<file path="src/rtl/harris_run_ctrl.sv">
// Run sequencer for the harris_hir kernel: launches one invocation, counts output writes, reports stats.
// Optional output-address order checker enabled by defining HARRIS_CTRL_ORDER_CHECK_EN.
module harris_run_ctrl #(
  parameter int ADDR_WIDTH = 10,
  parameter int NUM_OUT    = 1024,
  parameter int TIMEOUT    = 65535,
  parameter int CNT_WIDTH  = 32
) (
  input  logic                  clk,
  input  logic                  rst,
  input  logic                  start,
  output logic                  busy,
  output logic                  t,
  input  logic                  kernel_wr_en,
  input  logic [ADDR_WIDTH-1:0] kernel_wr_addr,
  output logic                  done,
  output logic                  timeout,
  output logic                  stray_wr,
  output logic [ADDR_WIDTH:0]   wr_count,
  output logic [CNT_WIDTH-1:0]  cycle_count,
  output logic [CNT_WIDTH-1:0]  first_wr_lat,
  output logic                  order_err,
  output logic [ADDR_WIDTH-1:0] order_err_addr
);

  localparam logic [1:0] S_IDLE   = 2'd0;
  localparam logic [1:0] S_LAUNCH = 2'd1;
  localparam logic [1:0] S_RUN    = 2'd2;
  localparam logic [1:0] S_DONE   = 2'd3;

  localparam logic [ADDR_WIDTH:0]  NUM_OUT_W = (ADDR_WIDTH+1)'(NUM_OUT);
  localparam logic [CNT_WIDTH-1:0] TIMEOUT_W = CNT_WIDTH'(TIMEOUT);

  logic [1:0] state;
  logic [1:0] state_nx;
  logic       active;
  logic       launching;
  logic       wr_counted;
  logic       complete;
  logic       hit_timeout;

  assign active     = (state == S_LAUNCH) || (state == S_RUN);
  assign launching  = (state == S_IDLE) && start;
  assign wr_counted = kernel_wr_en && active && (wr_count != NUM_OUT_W);

  // Also catches a run already full on RUN entry (NUM_OUT=1 written during LAUNCH).
  assign complete = (state == S_RUN) &&
                    ((wr_counted && ((wr_count + (ADDR_WIDTH+1)'(1)) == NUM_OUT_W)) ||
                     (wr_count == NUM_OUT_W));
  assign hit_timeout = (state == S_RUN) && (cycle_count == TIMEOUT_W) && !complete;

  assign t    = (state == S_LAUNCH);
  assign busy = active;
  assign done = (state == S_DONE);

  always_comb begin
    state_nx = state;
    case (state)
      S_IDLE:   if (start) state_nx = S_LAUNCH;
      S_LAUNCH: state_nx = S_RUN;
      S_RUN:    if (complete || hit_timeout) state_nx = S_DONE;
      default:  state_nx = S_IDLE;
    endcase
  end

  always_ff @(posedge clk or negedge rst) begin
    if (!rst) state <= S_IDLE;
    else      state <= state_nx;
  end

  // Counters are cleared on the IDLE->LAUNCH edge so they read 0 throughout LAUNCH.
  always_ff @(posedge clk or negedge rst) begin
    if (!rst) begin
      wr_count     <= '0;
      cycle_count  <= '0;
      first_wr_lat <= '0;
      timeout      <= 1'b0;
      stray_wr     <= 1'b0;
    end else if (launching) begin
      wr_count     <= '0;
      cycle_count  <= '0;
      first_wr_lat <= '0;
      timeout      <= 1'b0;
      stray_wr     <= 1'b0;
    end else begin
      if (kernel_wr_en && !active) stray_wr <= 1'b1;
      if (wr_counted) begin
        wr_count <= wr_count + (ADDR_WIDTH+1)'(1);
        if (wr_count == '0) first_wr_lat <= cycle_count;
      end
      if ((state == S_LAUNCH) || ((state == S_RUN) && (state_nx == S_RUN))) begin
        if (cycle_count != '1) cycle_count <= cycle_count + CNT_WIDTH'(1);
      end
      if (hit_timeout) timeout <= 1'b1;
    end
  end

`ifdef HARRIS_CTRL_ORDER_CHECK_EN
  logic [ADDR_WIDTH-1:0] exp_addr;

  // Expected address tracks the count of accepted writes, not the received address.
  always_ff @(posedge clk or negedge rst) begin
    if (!rst) begin
      exp_addr       <= '0;
      order_err      <= 1'b0;
      order_err_addr <= '0;
    end else if (launching) begin
      exp_addr       <= '0;
      order_err      <= 1'b0;
      order_err_addr <= '0;
    end else if (wr_counted) begin
      exp_addr <= exp_addr + ADDR_WIDTH'(1);
      if ((kernel_wr_addr != exp_addr) && !order_err) begin
        order_err      <= 1'b1;
        order_err_addr <= kernel_wr_addr;
      end
    end
  end
`else
  logic unused_addr;
  assign unused_addr    = ^kernel_wr_addr;
  assign order_err      = 1'b0;
  assign order_err_addr = '0;
`endif

endmodule

</file>
<file path="config.mk">
export PLATFORM = asap7
export DESIGN_NAME = harris_run_ctrl
export DESIGN_NICKNAME = d
export VERILOG_FILES = /design/src/rtl/harris_run_ctrl.sv
export SDC_FILE = /design/constraint.sdc
export NUM_CORES = 1
export LEC_CHECK = 0
export ABC_CLOCK_PERIOD_IN_PS = 250
export BUFFER_PORTS_ARGS = -buffer_cell BUFx2_ASAP7_75t_R
export CAP_MARGIN = 20
export CORE_MARGIN = 2
export CORE_UTILIZATION = 50
export CORNER = BC
export CTS_CLUSTER_DIAMETER = 10
export DETAILED_ROUTE_END_ITERATION = 10
export PLACE_DENSITY = 0.87
export SLEW_MARGIN = 20
export SYNTH_ARGS = -nofsm -noshare
export SYNTH_HDL_FRONTEND = slang
export SYNTH_SLANG_ARGS = --single-unit
</file>
<file path="constraint.sdc">
# times in ps, capacitances in fF
create_clock -name clk -period 250 [get_ports clk]
set_clock_uncertainty 5 [all_clocks]
set_input_delay 25 -clock clk [delete_from_list [all_inputs] [get_ports clk]]
set_output_delay 25 -clock clk [all_outputs]
set_load 5 [all_outputs]
</file>
## Word-level counts from Yosys, hierarchy flattened

Cells that the tools add are included.

- Memory bits (read-only): 0
- Latch bits: 0
- Memory bits (writable): 0
- Word-level logic and storage cells: 57
- Register bits: 79
- Input bits: 14
- Memories kept: 0
- Output and inout bits: 91

- Multiply operators: 0
- Divide/modulo/power cells: 0
- Add/subtract/negate cells: 2
- $lt $le $gt $ge: 0
- Reduce and logical (&&, ||, !) cells: 25
- Multiplexer cells: 15
- Bitwise operators: 0
- Equality and inequality tests: 9
- Shift operators: 0

Operator list:

| cell | count |
|---|---|
| 2-to-1 mux 32 bit | 6 |
| adder 32 x 1 -> 32 bit (second input constant) | 1 |
| equality test 32 x 16 -> 1 bit (second input constant) | 1 |
| inequality test 32 bit (second input constant) | 1 |
| equality test 11 bit (second input constant) | 2 |
| 2-to-1 mux 11 bit | 2 |
| nonzero test 2 bit | 6 |
| adder 11 x 1 -> 11 bit (second input constant) | 1 |
| zero test 11 bit | 1 |
| inequality test 11 bit (second input constant) | 1 |
| logical AND 1 bit | 9 |
| equality test 2 bit (second input constant) | 3 |
| one-hot mux 2 bit (3 select lines) | 1 |
| logical OR 1 bit | 4 |
| 2-to-1 mux 1 bit | 4 |
| 2-to-1 mux 2 bit | 2 |
| AND reduction 2 bit | 2 |
| equality test 2 x 1 -> 1 bit (second input constant) | 1 |
| zero test 1 bit | 2 |
| zero test 2 bit | 1 |

## Depth between registers and ports, before layout

Gate-level depths: netlist of the first run.

- Depth after elaboration: 17
- Mapped depth: 10
- Depth with buffers taken out: 7

## Least setup slack after synthesis of the first run

Ideal clock, no wire load.

- Path kind: flip-flop to flip-flop
- From: reg cycle_count[1]
- To: reg cycle_count[20]
- Path buffers: 3
- Data required time: 230.1 ps
- Arrival time: 240.8 ps
- Library setup time: 14.9 ps
- Cell stages (with the launch flop): 10
- Setup slack: -10.6 ps
- Clock period less this slack: 260.6 ps
- Cells stage by stage: DFFASRHQNx1 -> OR5x1 -> BUFx6f -> OR4x1 -> BUFx6f -> OR3x1 -> AND3x1 -> BUFx3 -> NAND3x1 -> AND3x1

- Word-level cells in the longest chain between the ends: 11
- Elaborated cells on any way between the ends: 17

Ends and longest elaborated chain:

| item | line | RTL |
|---|---|---|
| start: declaration | 20 | `output logic [CNT_WIDTH-1:0] cycle_count,` |
| start signal: assignment | 92 | `if (cycle_count != '1) cycle_count <= cycle_count + CNT_WIDTH'(1);` |
| equality test 32 x 16 -> 1 bit | 50 | `assign hit_timeout = (state == S_RUN) && (cycle_count == TIMEOUT_W) && !complete;` |
| logical AND 1 bit (2 in series) | 50 |  |
| logical OR 1 bit | 61 | `S_RUN: if (complete \|\| hit_timeout) state_nx = S_DONE;` |
| 2-to-1 mux 2 bit | 61 |  |
| one-hot mux 2 bit (3 select lines) | 58 | `case (state)` |
| equality test 2 bit | 91 | `if ((state == S_LAUNCH) \|\| ((state == S_RUN) && (state_nx == S_RUN))) begin` |
| logical AND 1 bit | 91 |  |
| logical OR 1 bit | 91 |  |
| nonzero test 2 bit (no source line) | n/a |  |
| AND reduction 2 bit (no source line) | n/a |  |

Parallel ways exist; a longest one is shown, timed or not. The select of a mux whose other input is x is not followed.
A chain may end at the register's enable or synchronous reset.

## Final worst setup path of the first run

- From: reg cycle_count[3]
- To: reg cycle_count[20]

Same word-level chain as after synthesis.

==> flow_summary.toml, run 1 <==
[outcome]
status = "finished, violations left"
failed_checks = "hold timing"

[finish]
utilization_pct = 65.5
final_layout_size_suffix_gt1_share_pct = 30.6
n_antenna_cell = 0
syn2layout_area_growth_pct = 27.6
fillCellCount = 613
final_cells = 762
final_nets = 689

[route]
drtPass1Iterations = 4
ant_nets = 0
drc = 0
dr_wl_m3_microns = 736
vias_per_cell = 6.67
route.vias.total = 5083
drt_iter0_drc = 168
m2Wirelength_microns = 494
wl_m4_microns = 197
totalWireLength_microns = 1480
wl_per_cell_microns = 1.94

[setup_path]
r2r-start = "cycle_count[3]"
cp_max_fo = 6
max_stage_delay_ps = 48
cp_slowest_cell = "OR5x2"
end_kind = "flop"
critPathTopFamily = "simple AND/OR/NAND/NOR gates"
cp_data_required_time_ps = 279
crit_buf_inv = 1
crit_path_start_kind = "flop"
cp-startpoint = "cycle_count[3]"
crit_chain = "OR5x2, OR4x1, OR3x1, AND3x2, BUFx4f, NAND3x1, AND3x1"
cp.arrival_ps = 277
crit_type = "flop to flop"

[cts]
clkSinkCount = 79
clk_pin_slew_ps = 19
h-tree-depth = 3
root_buffer = "BUFx4"
clock_path_buffers = 2
clk_latency_ps = 48
cts_made_buffers = 9
cts_tree = "built"

[power]
clkPwrFrac_pct = 22.3
combPwrFrac_pct = 52.6
peakVddDrop_mv = 8.99
power.share.switching_pct = 47.2
powerDensity_mw_per_mm2 = 17600
intPower_uw = 752
power_frac_seq_pct = 25.1
p_leak_nw = 43.5
p_switching_uw = 672

[floorplanning]
dieWidth_microns = 15.3
die_area_sq_um = 233
core_area_sq_um = 124
rows = 41
floorplan.io_pins = 105
initial_utilization_pct = 51.3
die_h_microns = 15.3

[synthesis]
yosys-top-cells-area = "DFFASRHQNx1 47%, OAI21x1 7.0%, OR3x1 6.8%, INVx1 6.0%, AND3x1 4.3%"
yosysMostFrequentCell = "INVx1"
yosysSeqAreaShare_pct = 47.2
synthArstFlopShare_pct = 100
ys_warn_count = 1
synth_ff_type = "DFFASRHQNx1"
syn_area_per_cell_sq_um = 0.137
yosys.area.top_type = "DFFASRHQNx1"
synth_commonest_cells = "87 x INVx1, 79 x DFFASRHQNx1, 49 x OR3x1, 38 x OAI21x1, 33 x BUFx2"
synth_top_area_share_pct = 47.2
syn-instance-count = 464
netlist_area_sq_um = 63.5
synth_cell_types = 31
synth-seq-cells = 79

[sta]
min_period_over_period_pct = 99.3
fmax_ghz = 4.03
tightestPinTransition_ps = 168
hold_ws_ps = -10.4
hold_viol = 4
finalMaxSlewViolations = 0
min_period_ps = 248
max_slew_margin_pct = 47.6
rsz0062_at_grt = "true"
setup_viol = 0

[global_route]
grt_pass1_vias = 4630
grt_max_degree = 80
globalRoute.totalOverflow = 0
grt_first_pass_wirelength_microns = 2350
grtUsageTotal_pct = 7.74

[placed_design]
io_buffers = 83
hpwl_microns = 1130
dp_cells = 740
gp_congestion = 0.580

[hold_path]
hold_class = "input port to async pin"

[job]
maxCapViolations = 0
==> kinds of logic after synthesis <==
logic type | after synthesis | share of synthesized area, %
and+or+nand+nor | 168 | 25.1
buffers and inverters | 129 | 11.3
AOI/OAI and AO/OA | 82 | 15.3
DFF | 79 | 47.2
xor gates and xnor gates | 4 | 1.01
other | 2 | 0.138
==> registers in the layout (all words and copies together) (netlist names) <==
register	flops
stray_wr	1
wr_count	11
timeout	1
cycle_count	32
first_wr_lat	32
state	2
==> metal layers <==
layer  GRT usage [%]  share of wire [%]  vias to the layer above
M1                 -                  -                     1878
M2              17.2                 33                     2694
M3              15.7                 50                      431
M4              2.84                 13                       80
M5              2.05                3.5                        0
M6                 0                  0                        0
M7                 0                  0                        -
==> per-stage QoR <==
| stage | setup WS, ps | TNS [ps] | cell area (sq um) | power, mW |
|---|---|---|---|---|
| 3_5_place_dp | -3.95 | -3.95 | 78.2 | 1.09 |
| 2_1_floorplan | -7.35 | -47.0 | 67.4 | 0.922 |
| 4_1_cts | 1.22 | 0 | 80.2 | 1.40 |
| 5_1_grt | -2.12 | -3.81 | 81.0 | 1.47 |
| 3_3_place_gp | -1.38 | -1.38 | 78.2 | 1.07 |
| 6_report | 1.75 | 0 | 81.0 | 1.42 |
==> power groups by stage <==
stage	clock network [mW]	registers, mW	logic [mW]
floorplan	0	0.380	0.542
global placement	0	0.365	0.709
detailed placement	0	0.367	0.718
CTS	0.318	0.358	0.724
global route	0.333	0.360	0.776
finish	0.317	0.358	0.749
==> area by class of cell <==
cell class	instances	area (sq um)	share of cell area [%]
Multi-Input combinational cell	254	26.7	32.9
Inverter	88	3.86	4.77
Clock buffer	12	1.40	1.73
Timing Repair Buffer	153	12.5	15.4
Tap cell	82	2.39	2.95
Tie cell	90	3.94	4.86
Sequential cell	79	29.9	37.0
Clock inverter	4	0.335	0.414
==> final timing paths <==
kind                                     to  cells past startpoint  slack (ps)
setup reg to reg            cycle_count[20]                      7           2
min in group clk                   stray_wr                      3           3
hold / removal              first_wr_lat[7]                      3         -10
max in group asynchronous   cycle_count[22]                      3         192
hold reg to reg            first_wr_lat[15]                      1          36
setup / recovery            cycle_count[20]                      7           2
==> tightest hold or removal path, stage by stage <==
cell and delay (ps):
BUFx2 10, BUFx2 12, BUFx6f 20
==> repair_timing <==
action                                  CTS  global route
resized for setup                         2             7
pin swaps                                 1             7
hold endpoints to repair                 66             0
hold buffers                              1             0
endpoints found under the setup margin    4            11
setup buffers                             1             4
==> cell usage in the layout, fill, tap and decap left out, types with 9 or more instances in the layout <==
cell type and instances:
AO21x1 17, INVx1 87, BUFx2 85, BUFx3 63, OR3x1 49, NOR2x1 13, TIEHIx1 79, DFFASRHQNx1 79
OR5x1 12, AND3x1 30, OR4x1 15, NAND2x1 16, TIELOx1 11, BUFx4 9, OAI21x1 38
(Power assumes the default switching activity.)
==> run 2, diff against run 1 <==
--- a/config.mk
+++ b/config.mk
@@ -5,15 +5,15 @@
 export SDC_FILE = /design/constraint.sdc
 export NUM_CORES = 1
 export LEC_CHECK = 0
-export ABC_CLOCK_PERIOD_IN_PS = 250
+export ABC_CLOCK_PERIOD_IN_PS = 260
 export BUFFER_PORTS_ARGS = -buffer_cell BUFx2_ASAP7_75t_R
 export CAP_MARGIN = 20
 export CORE_MARGIN = 2
-export CORE_UTILIZATION = 50
+export CORE_UTILIZATION = 56
 export CORNER = BC
 export CTS_CLUSTER_DIAMETER = 10
 export DETAILED_ROUTE_END_ITERATION = 10
-export PLACE_DENSITY = 0.87
+export PLACE_DENSITY = 0.91
 export SLEW_MARGIN = 20
 export SYNTH_ARGS = -nofsm -noshare
 export SYNTH_HDL_FRONTEND = slang
==> constraint.sdc (replaced) <==
# times in ps, capacitances in fF
create_clock -name clk -period 260 [get_ports clk]
set_clock_uncertainty 5 [all_clocks]
set_input_delay 26 -clock clk [delete_from_list [all_inputs] [get_ports clk]]
set_output_delay 26 -clock clk [all_outputs]
set_load 5 [all_outputs]
==> flow_summary.toml, run 2 (synthesis results as in run 1) <==
[outcome]
status = "complete, no violations"

[finish]
n_antenna_cell = 0
fin_area_sq_um = 79.1
layout_common_cells = "97 x BUFx2, 87 x INVx1, 79 x DFFASRHQNx1, 79 x TIEHIx1, 52 x BUFx3"
final_layout_size_suffix_gt1_share_pct = 29.0
final_nets = 678
reg_top3 = "cycle_count: 32 flops, first_wr_lat: 32 flops, wr_count: 11 flops"
syn2layout_area_growth_pct = 24.5
final_common_cell = "BUFx2"

[route]
ant_nets = 0
drt_iter0_drc = 158
wl_m4_microns = 202
totalWireLength_microns = 1520
drc = 0
drtPass1Iterations = 4
vias_per_cell = 6.88
route.vias.total = 5127
dr_wl_m3_microns = 779
wl_per_cell_microns = 2.04
m2Wirelength_microns = 482

[setup_path]
cp.arrival_ps = 300
crit_path_start_kind = "flop"
cp_data_required_time_ps = 300
cp_max_fo = 18
end_kind = "flop"
crit_type = "flop to flop"

[sta]
setup_viol = 0
tns_ps = 0
min_period_over_period_pct = 100
finalMaxSlewViolations = 0
max_slew_margin_pct = 66.0
hold_ws_ps = 9.11
rsz0062_at_grt = "true"
fmax_ghz = 3.85
min_period_ps = 260
hold_viol = 0
tightestPinTransition_ps = 109

[floorplanning]
core_area_sq_um = 109
die_h_microns = 14.6
floorplan.io_pins = 105
initial_utilization_pct = 58.5
dieWidth_microns = 14.6
rows = 38
die_area_sq_um = 215

[power]
finalPower_mw = 1.29
peakVddDrop_mv = 8.00
powerDensity_mw_per_mm2 = 16300
p_leak_nw = 41.2

[cts]
h-tree-depth = 3
clkSinkCount = 79
root_buffer = "BUFx2"
clock_path_buffers = 2
clk_pin_slew_ps = 30
cts_made_buffers = 9
clk_latency_ps = 49
cts_tree = "built"

[global_route]
globalRoute.totalOverflow = 0
grt_first_pass_wirelength_microns = 2390
grt_pass1_vias = 4679
grt_max_degree = 45
grtUsageTotal_pct = 8.56

[job]
maxCapViolations = 0

[placed_design]
io_buffers = 83
post_dp_cell_area_sq_um = 77.1
hpwl_microns = 1150
gp_congestion = 0.585

[hold_path]
hold_class = "input port to async pin"
[run 2: changes by cell type in the layout (fill, tap and decap cells not counted), sizes merged]
cell / delta
BUF: -11
[run 2: layout make-up]
class                   instances  area [sq um]
flip-flops and latches         79          29.9
tie cells                      90          3.94
clock inverters                 4         0.335
fillers                       534          29.5
repair buffers                142          11.3
clock buffers                  12          1.14
multi-input cells             254          26.3
well taps                      76          2.22
inverters                      88          3.86
[run 2: power by group]
group	internal [mW]	leakage, nW	switching, mW
logic	0.224	32.2	0.447
clock network	0.105	1.06	0.166
registers	0.320	7.97	0.0242
[run 2: what timing repair did]
action | 4_1_cts | 5_1_grt
gates resized for setup | 0 | 1
setup buffers | 0 | 2
hold buffers | 3 | 1
hold endpoints to repair | 26 | 1
endpoints found under the setup margin | 0 | 9
[run 2: worst paths after layout]
| kind | slack, ps | to | startpoint | cells after the start |
|---|---|---|---|---|
| max | 0.07 | cycle_count[2] | cycle_count[4] | 7 |
| max reg2reg | 0.07 | cycle_count[2] | cycle_count[4] | 7 |
| min in group clk | 14 | stray_wr | kernel_wr_en | 4 |
| min | 9 | state[1] | rst | 4 |
| max in group asynchronous | 202 | cycle_count[19] | rst | 4 |
| min reg2reg | 39 | first_wr_lat[15] | cycle_count[15] | 1 |
[run 2: stage by stage]
step	cells	worst slack (ps)	util, %
finish	745	0.0738	72.8
CTS	742	1.15	72.6
floorplan	552	2.15	-
detailed placement	723	7.79	71.0
global route	745	-3.84	72.8
global placement	723	10.1	71.0
[run 2: metal layers]
layer  vias up  GRT usage, %  part of all wire [%]
M7           -             0                     0
M6           0             0                  0.20
M5           2          2.73                   3.7
M4          70          2.95                    13
M3         431          18.0                    51
M2        2768          18.1                    32
M1        1856             -                     -
[run 2: critical path, cell delays in order (launching register included)]
cell and delay, ps:
DFFASRHQNx1 50, OR5x1 44, OR4x1 39, OR3x1 26
AND5x1 23, BUFx6f 21, AO21x1 18, OA211x2 25
